### config.mk
export PLATFORM = ihp-sg13g2
export DESIGN_NAME = rf_access_arbiter
export DESIGN_NICKNAME = d
export VERILOG_FILES = /design/src/rtl/rf_arb_pkg.sv /design/src/rtl/rf_rr_picker.sv /design/src/rtl/rf_access_arbiter.sv
export SDC_FILE = /design/constraint.sdc
export NUM_CORES = 1
export LEC_CHECK = 0
export ABC_AREA = 0
export BUFFER_PORTS_ARGS = -buffer_cell sg13g2_buf_1
export CAP_MARGIN = 30
export CORE_MARGIN = 30
export CORE_UTILIZATION = 47
export DETAILED_ROUTE_END_ITERATION = 10
export GPL_TIMING_DRIVEN = 0
export PLACE_DENSITY = 0.8
export SYNTH_ARGS = -nofsm -noshare
export SYNTH_HDL_FRONTEND = slang
export SYNTH_HIERARCHICAL = 1
export SYNTH_SLANG_ARGS = --single-unit
### constraint.sdc
create_clock -name clk -period 1.45 [get_ports clk]
set_input_delay 0.29 -clock clk [delete_from_list [all_inputs] [get_ports clk]]
set_output_delay 0.29 -clock clk [all_outputs]
set_load 0.03 [all_outputs]
### src/rtl/rf_arb_pkg.sv
// Shared types for the register-file access arbiter.
// State encoding, default widths and owner-index width helper.
package rf_arb_pkg;

  typedef enum logic [1:0] {
    IDLE   = 2'd0,
    GRANT  = 2'd1,
    LOCKED = 2'd2
  } state_t;

  localparam int AW_DEF = 3;
  localparam int DW_DEF = 8;

  // Owner index is exported on a 2-bit port, so never go narrower.
  function automatic int owner_w(input int n);
    return (n <= 4) ? 2 : $clog2(n);
  endfunction

endpackage

### src/rtl/rf_rr_picker.sv
// Rotate-priority picker: first req&mask at or above ptr (mod N).
// Ports: req, ptr, mask in; win (one-hot), idx, any out.
module rf_rr_picker #(
  parameter int N  = 3,
  parameter int IW = 2
) (
  input  logic [N-1:0]  req,
  input  logic [IW-1:0] ptr,
  input  logic [N-1:0]  mask,
  output logic [N-1:0]  win,
  output logic [IW-1:0] idx,
  output logic          any
);

  always_comb begin
    win = '0;
    idx = '0;
    any = 1'b0;
    for (int i = 0; i < N; i++) begin
      int k;
      k = (int'(ptr) + i) % N;
      if (!any && req[k] && mask[k]) begin
        any    = 1'b1;
        win[k] = 1'b1;
        idx    = IW'(k);
      end
    end
  end

endmodule

### src/rtl/rf_access_arbiter.sv
// Round-robin arbiter sharing one register-file port among NREQ
// requesters, with lock for atomic sequences. Ports: clk, reset
// (async active-low), req/we/lock/addr/wdata per requester, gnt,
// rvalid, rdata, rf_we/rf_addr/rf_wdata/rf_rdata, owner, locked.
// Define RF_ARB_FIXED_PRIO_EN to give requester 0 absolute priority.
module rf_access_arbiter
  import rf_arb_pkg::*;
#(
  parameter int NREQ = 3,
  parameter int AW   = AW_DEF,
  parameter int DW   = DW_DEF
) (
  input  logic             clk,
  input  logic             reset,
  input  logic [NREQ-1:0]  req,
  input  logic [NREQ-1:0]  we,
  input  logic [NREQ-1:0]  lock,
  input  logic [NREQ*AW-1:0] addr,
  input  logic [NREQ*DW-1:0] wdata,
  output logic [NREQ-1:0]  gnt,
  output logic [NREQ-1:0]  rvalid,
  output logic [DW-1:0]    rdata,
  output logic             rf_we,
  output logic [AW-1:0]    rf_addr,
  output logic [DW-1:0]    rf_wdata,
  input  logic [DW-1:0]    rf_rdata,
  output logic [1:0]       owner,
  output logic             locked
);

  localparam int OW = owner_w(NREQ);

  state_t          state_q, state_d;
  logic [OW-1:0]   owner_q, ptr_q, nxt_ptr;
  logic [OW-1:0]   pick_idx, sel;
  logic [NREQ-1:0] pick_win, sel_oh, mask, own_oh;
  logic [NREQ-1:0] rvalid_q;
  logic            pick_any, any_req, take;
  logic            s_we, s_lock, locked_q;
  logic [AW-1:0]   rf_addr_q;
  logic [DW-1:0]   rf_wdata_q, rdata_q;

  assign own_oh = {{(NREQ-1){1'b0}}, 1'b1} << owner_q;

  // In LOCKED only the owner may be picked.
  always_comb begin
    mask = '1;
`ifdef RF_ARB_FIXED_PRIO_EN
    if (state_q == IDLE) mask[0] = 1'b0;
`endif
    if (state_q == LOCKED) mask = own_oh;
  end

  rf_rr_picker #(
    .N  (NREQ),
    .IW (OW)
  ) u_pick (
    .req  (req),
    .ptr  (ptr_q),
    .mask (mask),
    .win  (pick_win),
    .idx  (pick_idx),
    .any  (pick_any)
  );

  // Core override: rotation only covers 1..NREQ-1 when enabled.
  always_comb begin
    sel     = pick_idx;
    sel_oh  = pick_win;
    any_req = pick_any;
`ifdef RF_ARB_FIXED_PRIO_EN
    if (state_q == IDLE && req[0]) begin
      sel     = '0;
      sel_oh  = {{(NREQ-1){1'b0}}, 1'b1};
      any_req = 1'b1;
    end
`endif
  end

  always_comb begin
    state_d = state_q;
    take    = 1'b0;
    unique case (state_q)
      IDLE, LOCKED: begin
        if (any_req) begin
          state_d = GRANT;
          take    = 1'b1;
        end
      end
      GRANT:   state_d = s_lock ? LOCKED : IDLE;
      default: state_d = IDLE;
    endcase
  end

  assign nxt_ptr = (owner_q == OW'(NREQ-1)) ? '0
                 : owner_q + 1'b1;

  always_ff @(posedge clk or negedge reset) begin
    if (!reset) begin
      state_q    <= IDLE;
      owner_q    <= '0;
      ptr_q      <= '0;
      s_we       <= 1'b0;
      s_lock     <= 1'b0;
      locked_q   <= 1'b0;
      rf_addr_q  <= '0;
      rf_wdata_q <= '0;
      rdata_q    <= '0;
      rvalid_q   <= '0;
    end else begin
      state_q  <= state_d;
      rvalid_q <= '0;
      if (take) begin
        owner_q    <= sel;
        s_we       <= |(we & sel_oh);
        s_lock     <= |(lock & sel_oh);
        rf_addr_q  <= addr[int'(sel)*AW +: AW];
        rf_wdata_q <= wdata[int'(sel)*DW +: DW];
      end
      if (state_q == GRANT) begin
        locked_q <= s_lock;
        if (!s_lock) ptr_q <= nxt_ptr;
        if (!s_we) begin
          rdata_q  <= rf_rdata;
          rvalid_q <= own_oh;
        end
      end
    end
  end

  assign gnt      = (state_q == GRANT) ? own_oh : '0;
  assign rf_we    = (state_q == GRANT) && s_we;
  assign rf_addr  = rf_addr_q;
  assign rf_wdata = rf_wdata_q;
  assign rvalid   = rvalid_q;
  assign rdata    = rdata_q;
  assign owner    = 2'(owner_q);
  assign locked   = locked_q;

endmodule

### ihp-sg13g2_excerpts/config.mk
# Some lines of ihp-sg13g2/config.mk
# The design's config.mk overrides what is set with ?=.
export DONT_USE_CELLS += \
sg13g2_lgcp_1 \
sg13g2_sighold \
sg13g2_slgcp_1 \
sg13g2_dfrbp_2
export CORE_MARGIN ?= 17.5
export PLACE_DENSITY ?= 0.65
export MIN_ROUTING_LAYER    ?= Metal2
export MAX_ROUTING_LAYER    ?= Metal5
### ihp-sg13g2_excerpts/tech.lef
# Some lines of ihp-sg13g2/lef/sg13g2_tech.lef
LAYER Metal2
  TYPE ROUTING ;
  DIRECTION VERTICAL ;
  PITCH 0.48 ;
  WIDTH 0.20 ;
END Metal2
LAYER Metal3
  TYPE ROUTING ;
  DIRECTION HORIZONTAL ;
  PITCH 0.42 ;
  WIDTH 0.20 ;
END Metal3
LAYER Metal4
  TYPE ROUTING ;
  DIRECTION VERTICAL ;
  PITCH 0.48 ;
  WIDTH 0.20 ;
END Metal4
LAYER Metal5
  TYPE ROUTING ;
  DIRECTION HORIZONTAL ;
  PITCH 0.42 ;
  WIDTH 0.20 ;
END Metal5
# Some lines of ihp-sg13g2/lef/sg13g2_stdcell.lef
SITE CoreSite
  CLASS CORE ;
  SIZE 0.48 BY 3.78 ;
END CoreSite
### ihp-sg13g2_excerpts/setRC.tcl
# Some lines of ihp-sg13g2/setRC.tcl
# Resistance in kohm and capacitance in pF, per um of wire. Final timing uses extracted values instead.
set_layer_rc -layer Metal2 -resistance 2.53519E-03 -capacitance 1.69121E-04
set_layer_rc -layer Metal3 -resistance 1.54329E-03 -capacitance 1.82832E-04
set_layer_rc -layer Metal4 -resistance 6.31424E-04 -capacitance 1.66454E-04
set_layer_rc -layer Metal5 -resistance 6.84051E-04 -capacitance 8.57431E-05
set_wire_rc -signal -resistance 2.07259E-03 -capacitance 1.73072E-04
set_wire_rc -clock -resistance 2.48603E-03 -capacitance 1.44812E-04
### ihp-sg13g2_excerpts/cells.lib
/* Excerpt of the cell library that the flow read, with its values unchanged. It holds, for a
   selection of cell families, the type with the most instances after synthesis. It also covers part
   of the worst setup path after synthesis. Delay tables are given for some arcs of that path, cut
   to the rows and columns near its slews and loads. Where several tables fit an arc's edges, the
   slowest sets its delay; tables that set no delay on this path are left out. Everything else is
   left out. */
/* ihp-sg13g2/lib/sg13g2_stdcell_typ_1p20V_25C.lib */
library (sg13g2_stdcell_typ_1p20V_25C) {
  delay_model : table_lookup;
  capacitive_load_unit (1,pf);
  leakage_power_unit : "1pW";
  time_unit : "1ns";
  voltage_unit : "1V";
  nom_temperature : 25;
  nom_voltage : 1.2;
  operating_conditions (sg13g2_stdcell_typ_1p20V_25C) {
    process : 1;
    temperature : 25;
    voltage : 1.2;
  }
  lu_table_template (TIMING_DELAY_7x7ds1) {
    variable_1 : input_net_transition;
    variable_2 : total_output_net_capacitance;
  }
  cell (sg13g2_a21oi_1) {
    area : 9.072;
    pin (Y) {
      direction : "output";
      function : "!((A1*A2)+B1)";
      timing () {
        related_pin : "A2";
        timing_sense : negative_unate;
        timing_type : combinational;
        cell_rise (TIMING_DELAY_7x7ds1) {
          index_1 ("0.0186, 0.0966");
          index_2 ("0.001, 0.0234, 0.039");
          values ( \
            "0.0549455, 0.186451, 0.276798", \
            "0.0831245, 0.219637, 0.310125" \
          );
        }
      }
    }
    pin (A1) {
      direction : "input";
      capacitance : 0.00301392;
    }
    pin (A2) {
      direction : "input";
      capacitance : 0.00304949;
    }
    pin (B1) {
      direction : "input";
      capacitance : 0.00287829;
    }
  }
  cell (sg13g2_a22oi_1) {
    area : 10.8486;
    cell_leakage_power : 138.865;
    pin (Y) {
      direction : "output";
      function : "!((A1*A2)+(B1*B2))";
      timing () {
        related_pin : "B1";
        timing_sense : negative_unate;
        timing_type : combinational;
        when : "(A1 * !A2)";
        cell_rise (TIMING_DELAY_7x7ds1) {
          index_1 ("0.0186, 0.0966");
          index_2 ("0.001, 0.0234, 0.039");
          values ( \
            "0.0570122, 0.189285, 0.279486", \
            "0.0875936, 0.225227, 0.315707" \
          );
        }
      }
    }
    pin (A1) {
      direction : "input";
      capacitance : 0.00310361;
    }
    pin (A2) {
      direction : "input";
      capacitance : 0.00309569;
    }
    pin (B1) {
      direction : "input";
      capacitance : 0.00303787;
    }
    pin (B2) {
      direction : "input";
      capacitance : 0.00301539;
    }
  }
  cell (sg13g2_buf_4) {
    area : 14.5152;
    pin (X) {
      direction : "output";
      function : "A";
      timing () {
        related_pin : "A";
        timing_sense : positive_unate;
        timing_type : combinational;
        cell_rise (TIMING_DELAY_7x7ds1) {
          index_1 ("0.174, 0.3294, 0.6408");
          index_2 ("0.001, 0.0936");
          values ( \
            "0.142069, 0.221334", \
            "0.186016, 0.270647", \
            "0.250398, 0.343617" \
          );
        }
      }
    }
    pin (A) {
      direction : "input";
      capacitance : 0.00370215;
    }
  }
  cell (sg13g2_dfrbpq_1) {
    area : 48.9888;
    cell_leakage_power : 510.516;
    pin (Q) {
      direction : "output";
      function : "IQ";
      timing () {
        related_pin : "CLK";
        timing_sense : non_unate;
        timing_type : rising_edge;
        cell_rise (TIMING_DELAY_7x7ds1) {
          index_1 ("0.0186, 0.0966, 0.174");
          index_2 ("0.0234, 0.039, 0.0648, 0.108");
          values ( \
            "0.221556, 0.264872, 0.336742, 0.456284", \
            "0.259702, 0.303134, 0.374646, 0.494267", \
            "0.28525, 0.328671, 0.400172, 0.519756" \
          );
        }
      }
    }
    pin (CLK) {
      direction : "input";
      capacitance : 0.00276968;
    }
    pin (D) {
      direction : "input";
      capacitance : 0.00141962;
    }
    pin (RESET_B) {
      direction : "input";
      capacitance : 0.00508666;
    }
    ff (IQ,IQN) {
      clear : "RESET_B'";
      clocked_on : "CLK";
      next_state : "D";
    }
  }
  cell (sg13g2_mux2_1) {
    area : 18.144;
    cell_leakage_power : 246.339;
    pin (X) {
      direction : "output";
      function : "(!S*A0)+(S*A1)";
      timing () {
        related_pin : "S";
        timing_sense : negative_unate;
        timing_type : combinational;
        when : "(A0 * !A1)";
        cell_fall (TIMING_DELAY_7x7ds1) {
          index_1 ("0.0186, 0.0966");
          index_2 ("0.001, 0.0234, 0.039");
          values ( \
            "0.138607, 0.204684, 0.240811", \
            "0.171992, 0.237997, 0.274246" \
          );
        }
      }
    }
    pin (A0) {
      direction : "input";
      capacitance : 0.00278055;
    }
    pin (A1) {
      direction : "input";
      capacitance : 0.00288461;
    }
    pin (S) {
      direction : "input";
      capacitance : 0.00505031;
    }
  }
  cell (sg13g2_nand2_1) {
    area : 7.2576;
    pin (Y) {
      direction : "output";
      function : "!(A*B)";
      timing () {
        related_pin : "B";
        timing_sense : negative_unate;
        timing_type : combinational;
        cell_fall (TIMING_DELAY_7x7ds1) {
          index_1 ("0.0186, 0.0966");
          index_2 ("0.001, 0.0234");
          values ( \
            "0.0350609, 0.128175", \
            "0.0596944, 0.16506" \
          );
        }
      }
    }
    pin (A) {
      direction : "input";
      capacitance : 0.00288593;
    }
    pin (B) {
      direction : "input";
      capacitance : 0.00297812;
    }
  }
  cell (sg13g2_nor2b_1) {
    area : 9.072;
    cell_leakage_power : 130.258;
    pin (Y) {
      direction : "output";
      function : "!(A+!B_N)";
    }
    pin (A) {
      direction : "input";
      capacitance : 0.00292348;
    }
    pin (B_N) {
      direction : "input";
      capacitance : 0.00226593;
    }
  }
  cell (sg13g2_o21ai_1) {
    area : 9.072;
    cell_leakage_power : 126.64;
    pin (Y) {
      direction : "output";
      function : "!((A1+A2)*B1)";
      timing () {
        related_pin : "A2";
        timing_sense : negative_unate;
        timing_type : combinational;
        cell_fall (TIMING_DELAY_7x7ds1) {
          index_1 ("0.0186, 0.0966");
          index_2 ("0.001, 0.0234, 0.039");
          values ( \
            "0.0393224, 0.133673, 0.19786", \
            "0.0625656, 0.168741, 0.233757" \
          );
        }
      }
    }
    pin (A1) {
      direction : "input";
      capacitance : 0.00337155;
    }
    pin (A2) {
      direction : "input";
      capacitance : 0.0033406;
    }
    pin (B1) {
      direction : "input";
      capacitance : 0.00320963;
    }
  }
}
# Use of the excerpt's cells after synthesis
# synth_cells_by_type
cell_type	n	total_area_um2
dfrbpq_1	31	1518.7
mux2_1	22	399.2
nor2b_1	14	127.0
a22oi_1	13	141.0
a21oi_1	13	117.9
o21ai_1	8	72.6
nand2_1	8	58.1
buf_4	2	29.0
types not in the excerpt (15)	36	326.6
all cells	147	2790.1

# Slew, load and delay along the worst setup path after synthesis
# Ideal clock, no wire load.
# synth_path_start
path_type	flip-flop to flip-flop
launch_clock_arrival_ns	0.0000
# synth_arcs
cell_type	arc	edges	in_slew_ns	load_pF	arc_delay_ns
dfrbpq_1	CLK->Q	rise->rise	0.0000	0.0414	0.2623
nand2b_1	A_N->Y	rise->rise	0.1750	0.0091	0.1307
nand2_1	B->Y	rise->fall	0.0710	0.0055	0.0720
nand2_2	A->Y	fall->rise	0.0611	0.0155	0.0557
o21ai_1	A2->Y	rise->fall	0.0487	0.0030	0.0571
a21oi_1	A2->Y	fall->rise	0.0443	0.0193	0.1733
buf_4	A->X	rise->rise	0.1858	0.0487	0.1864
mux2_1	S->X	rise->fall	0.0698	0.0029	0.1661
a22oi_1	B1->Y	fall->rise	0.0345	0.0031	0.0757
a21oi_1	A2->Y	rise->fall	0.0708	0.0014	0.0649
# synth_capture
arrival_ns	1.2443
t_required_ns	1.3255
slack_ns	0.0812

==> metrics.txt <==
Fillers=307; nets=307; Die W=137.1 um; drc violations=0; Iteration-0 DRC Markers=58; minimum clock period=1.383 ns; Comb pwr share=41.6%; CTS tree=built; max-slew violations=0; fraction of layout cells with a size suffix above 1=13.39%; IO Port Bufs=80; detailed-placement wirelength estimate=approximately 6300 um; Tot GR Track Use=5.263%; Synth cell types=23; Metal3 routed WL=3689 um; syn_area_per_cell=18.98 sq um; Final Hold Viols=0; clock sink total=31; Max VDD drop=roughly 11 mV; CTS H-Tree Depth=3; # Taps=0; Synthesis Warnings=4; Hold Path Class=input port to flop; kind of critical path=flop to flop; clock network fraction of design power=10.8%; max_slew headroom=90.69%; Initial Util=48.06%; GPL Wtd Cong=0.5893; Slowest-stage cell, CP=dfrbpq_2; Slew @ Worst Pin=0.2334 ns; clock skew=between 0.004 and 0.005 ns; WL/cell=29.50 um; first-pass GRT wire length=10710 um; die span in y=137.1 um; Clock Latency Late Sink=0.22 ns; sequential share of power=47.7%; Worst-path clk slew=0.04 ns; Core Rows=20; hold path cells=2; Final ANT Viol Nets=0; Root Buffer=buf_4; most common cell in the netlist=dfrbpq_1; Inserted Clock Buffers=9; Setup-failing EPs final=0; status=finished clean; max-fanout violation count=0; P_sw=0.001268 W; Routed Metal2 length=between 3000 and 4000 um; sequential area share after synthesis=54.43%; Metal4 Wirelength=51 um; antenna diode count=0; largest net degree at the start of global routing=9; synth top area cells=dfrbpq_1, mux2_1, a22oi_1; area of the multi-input gates=1198 sq um; Reg area=1522 sq um; leakage power=152.1 nW; antenna violations before repair=0; Die ar.=18780 sq um; Synth Instances=147; setup tns final=0 ns; Max Cap Viol=0; crit path capture type=flop; cell mode on critical path=nand2_2; num ports=81; Fmax=722.9 MHz; drt first pass iters=4; Mapped Area=2791 sq um; crit path cell chain=nand2b_2 > nand2_2 > nand2_2 > o21ai_1 > a21oi_2 > nor2b_1 > buf_2 > buf_4 > a22oi_1 > a21oi_1; max incr delay on CP=0.21 ns; vias in the first global route=1433; WP data required=1.54 ns; WL final=7492 um; grt ovf=0; Area Overhead vs Synth=32.70%; Synth Register Bits=31; CTS max path bufs=2; Reg2Reg Depth=10; DR vias=roughly 1.4k; synth cell count leaders=dfrbpq_1, mux2_1, nor2b_1; cell taking the most area after synthesis=dfrbpq_1; worst hold slack=0.2602 ns; Worst setup SP type=flop; Int Pwr=about 0.0026 W; ys flop type=dfrbpq_1; Core Box Area=5806 sq um; share of the synthesized area in the top cell type=54.43%; vias per cell=5.516; synthesized net count=199; Sw Share=32.42%; crit path max fanout=8; fin crit share=95.40%; Worst Path Arrival=1.47 ns; cell area power density=1056 nW/um^2
## worst paths after layout
kind,end,slack [ns],startpoint
setup / recovery,rf_wdata[5],0.07,owner[0]
hold / removal,rdata[2],0.26,rf_rdata[2]
setup reg to reg,rf_wdata[5],0.07,owner[0]
hold reg to reg,locked,0.29,locked
max in group asynchronous,rf_wdata[5],0.58,reset
min in group asynchronous,rdata[6],0.30,reset
## power groups by stage
| stage | clock network, W | logic, W | registers, W |
|---|---|---|---|
| floorplan | 0 | 0.000785 | 0.00214 |
| detailed placement | 0 | 0.00155 | 0.00186 |
| CTS | 0.000430 | 0.00158 | 0.00186 |
| finish | 0.000421 | 0.00163 | 0.00186 |
| global placement | 0 | 0.00149 | 0.00185 |
| global route | 0.000464 | 0.00175 | 0.00189 |
## cell type report
cell class | count | share of cell area [%]
Inverter | 5 | 0.7839
Clock buffer | 9 | 3.528
Sequential cell | 31 | 41.11
Clock inverter | 1 | 0.1470
Buffer | 8 | 2.352
Multi-Input combinational cell | 103 | 32.34
Timing Repair Buffer | 97 | 19.75
## critical path, delay by kind of cell, from the launching register on
kind / cells / cell delay (ns)
buf+inv: 2 / 0.24
simple gates: 4 / 0.36
flops: 1 / 0.21
compound gates: 4 / 0.44
## cell families after synthesis
group	synth area share (%)
DFF	54.43
buffers and inverters	3.837
muxes	14.31
AOI/OAI and AO/OA	13.31
and+or+nand+nor	14.11
## registers in the layout, indices dropped and copies added (netlist names)
name      count
owner         2
state_q       2
ptr_q         2
s_lock        1
s_we          1
rdata         8
rf_addr       3
rf_wdata      8
rvalid        3
locked        1
## metrics by stage
stage                     setup WS (ns)  cell area, sq um  instances  util, %  power [W]
final                           0.06673              3703        254    63.78   0.003911
after global routing           -0.01137              3703        254    63.78   0.004111
after CTS                       0.02863              3614        249    62.25   0.003864
after detailed placement        -0.2807              3451        238    59.44   0.003416
after global placement         -0.04068              3371        227    58.06   0.003342
after floorplan                 0.08121              2791        147        -   0.002930
## layer usage
layer / track usage (%) / up-vias / part of all wire, %
Metal3: 9.336 / 10 / 49
Metal5: 0 / - / 0
Metal4: 0 / 0 / 0.68
Metal1: - / 756 / -
Metal2: 11.98 / 635 / 50
## placed cells by master, fill, tap and decap left out, types with 5 or more instances in the layout
cell,count
buf_1,96
dfrbpq_1,29
mux2_1,22
nor2b_1,13
a22oi_1,13
buf_4,11
a21oi_1,11
o21ai_1,8
nand2_1,7
nor2_1,5
inv_1,5
buf_2,5
## what timing repair did
| action | CTS | global route |
|---|---|---|
| endpoints found under the hold margin | 0 | 0 |
| endpoints found under the setup margin | 10 | 10 |
| setup buffers | 1 | 5 |
| hold buffers | 0 | 0 |
| pin swaps | 1 | 4 |
| gates resized for setup | 6 | 11 |
Power figures use the tool's default switching activity.
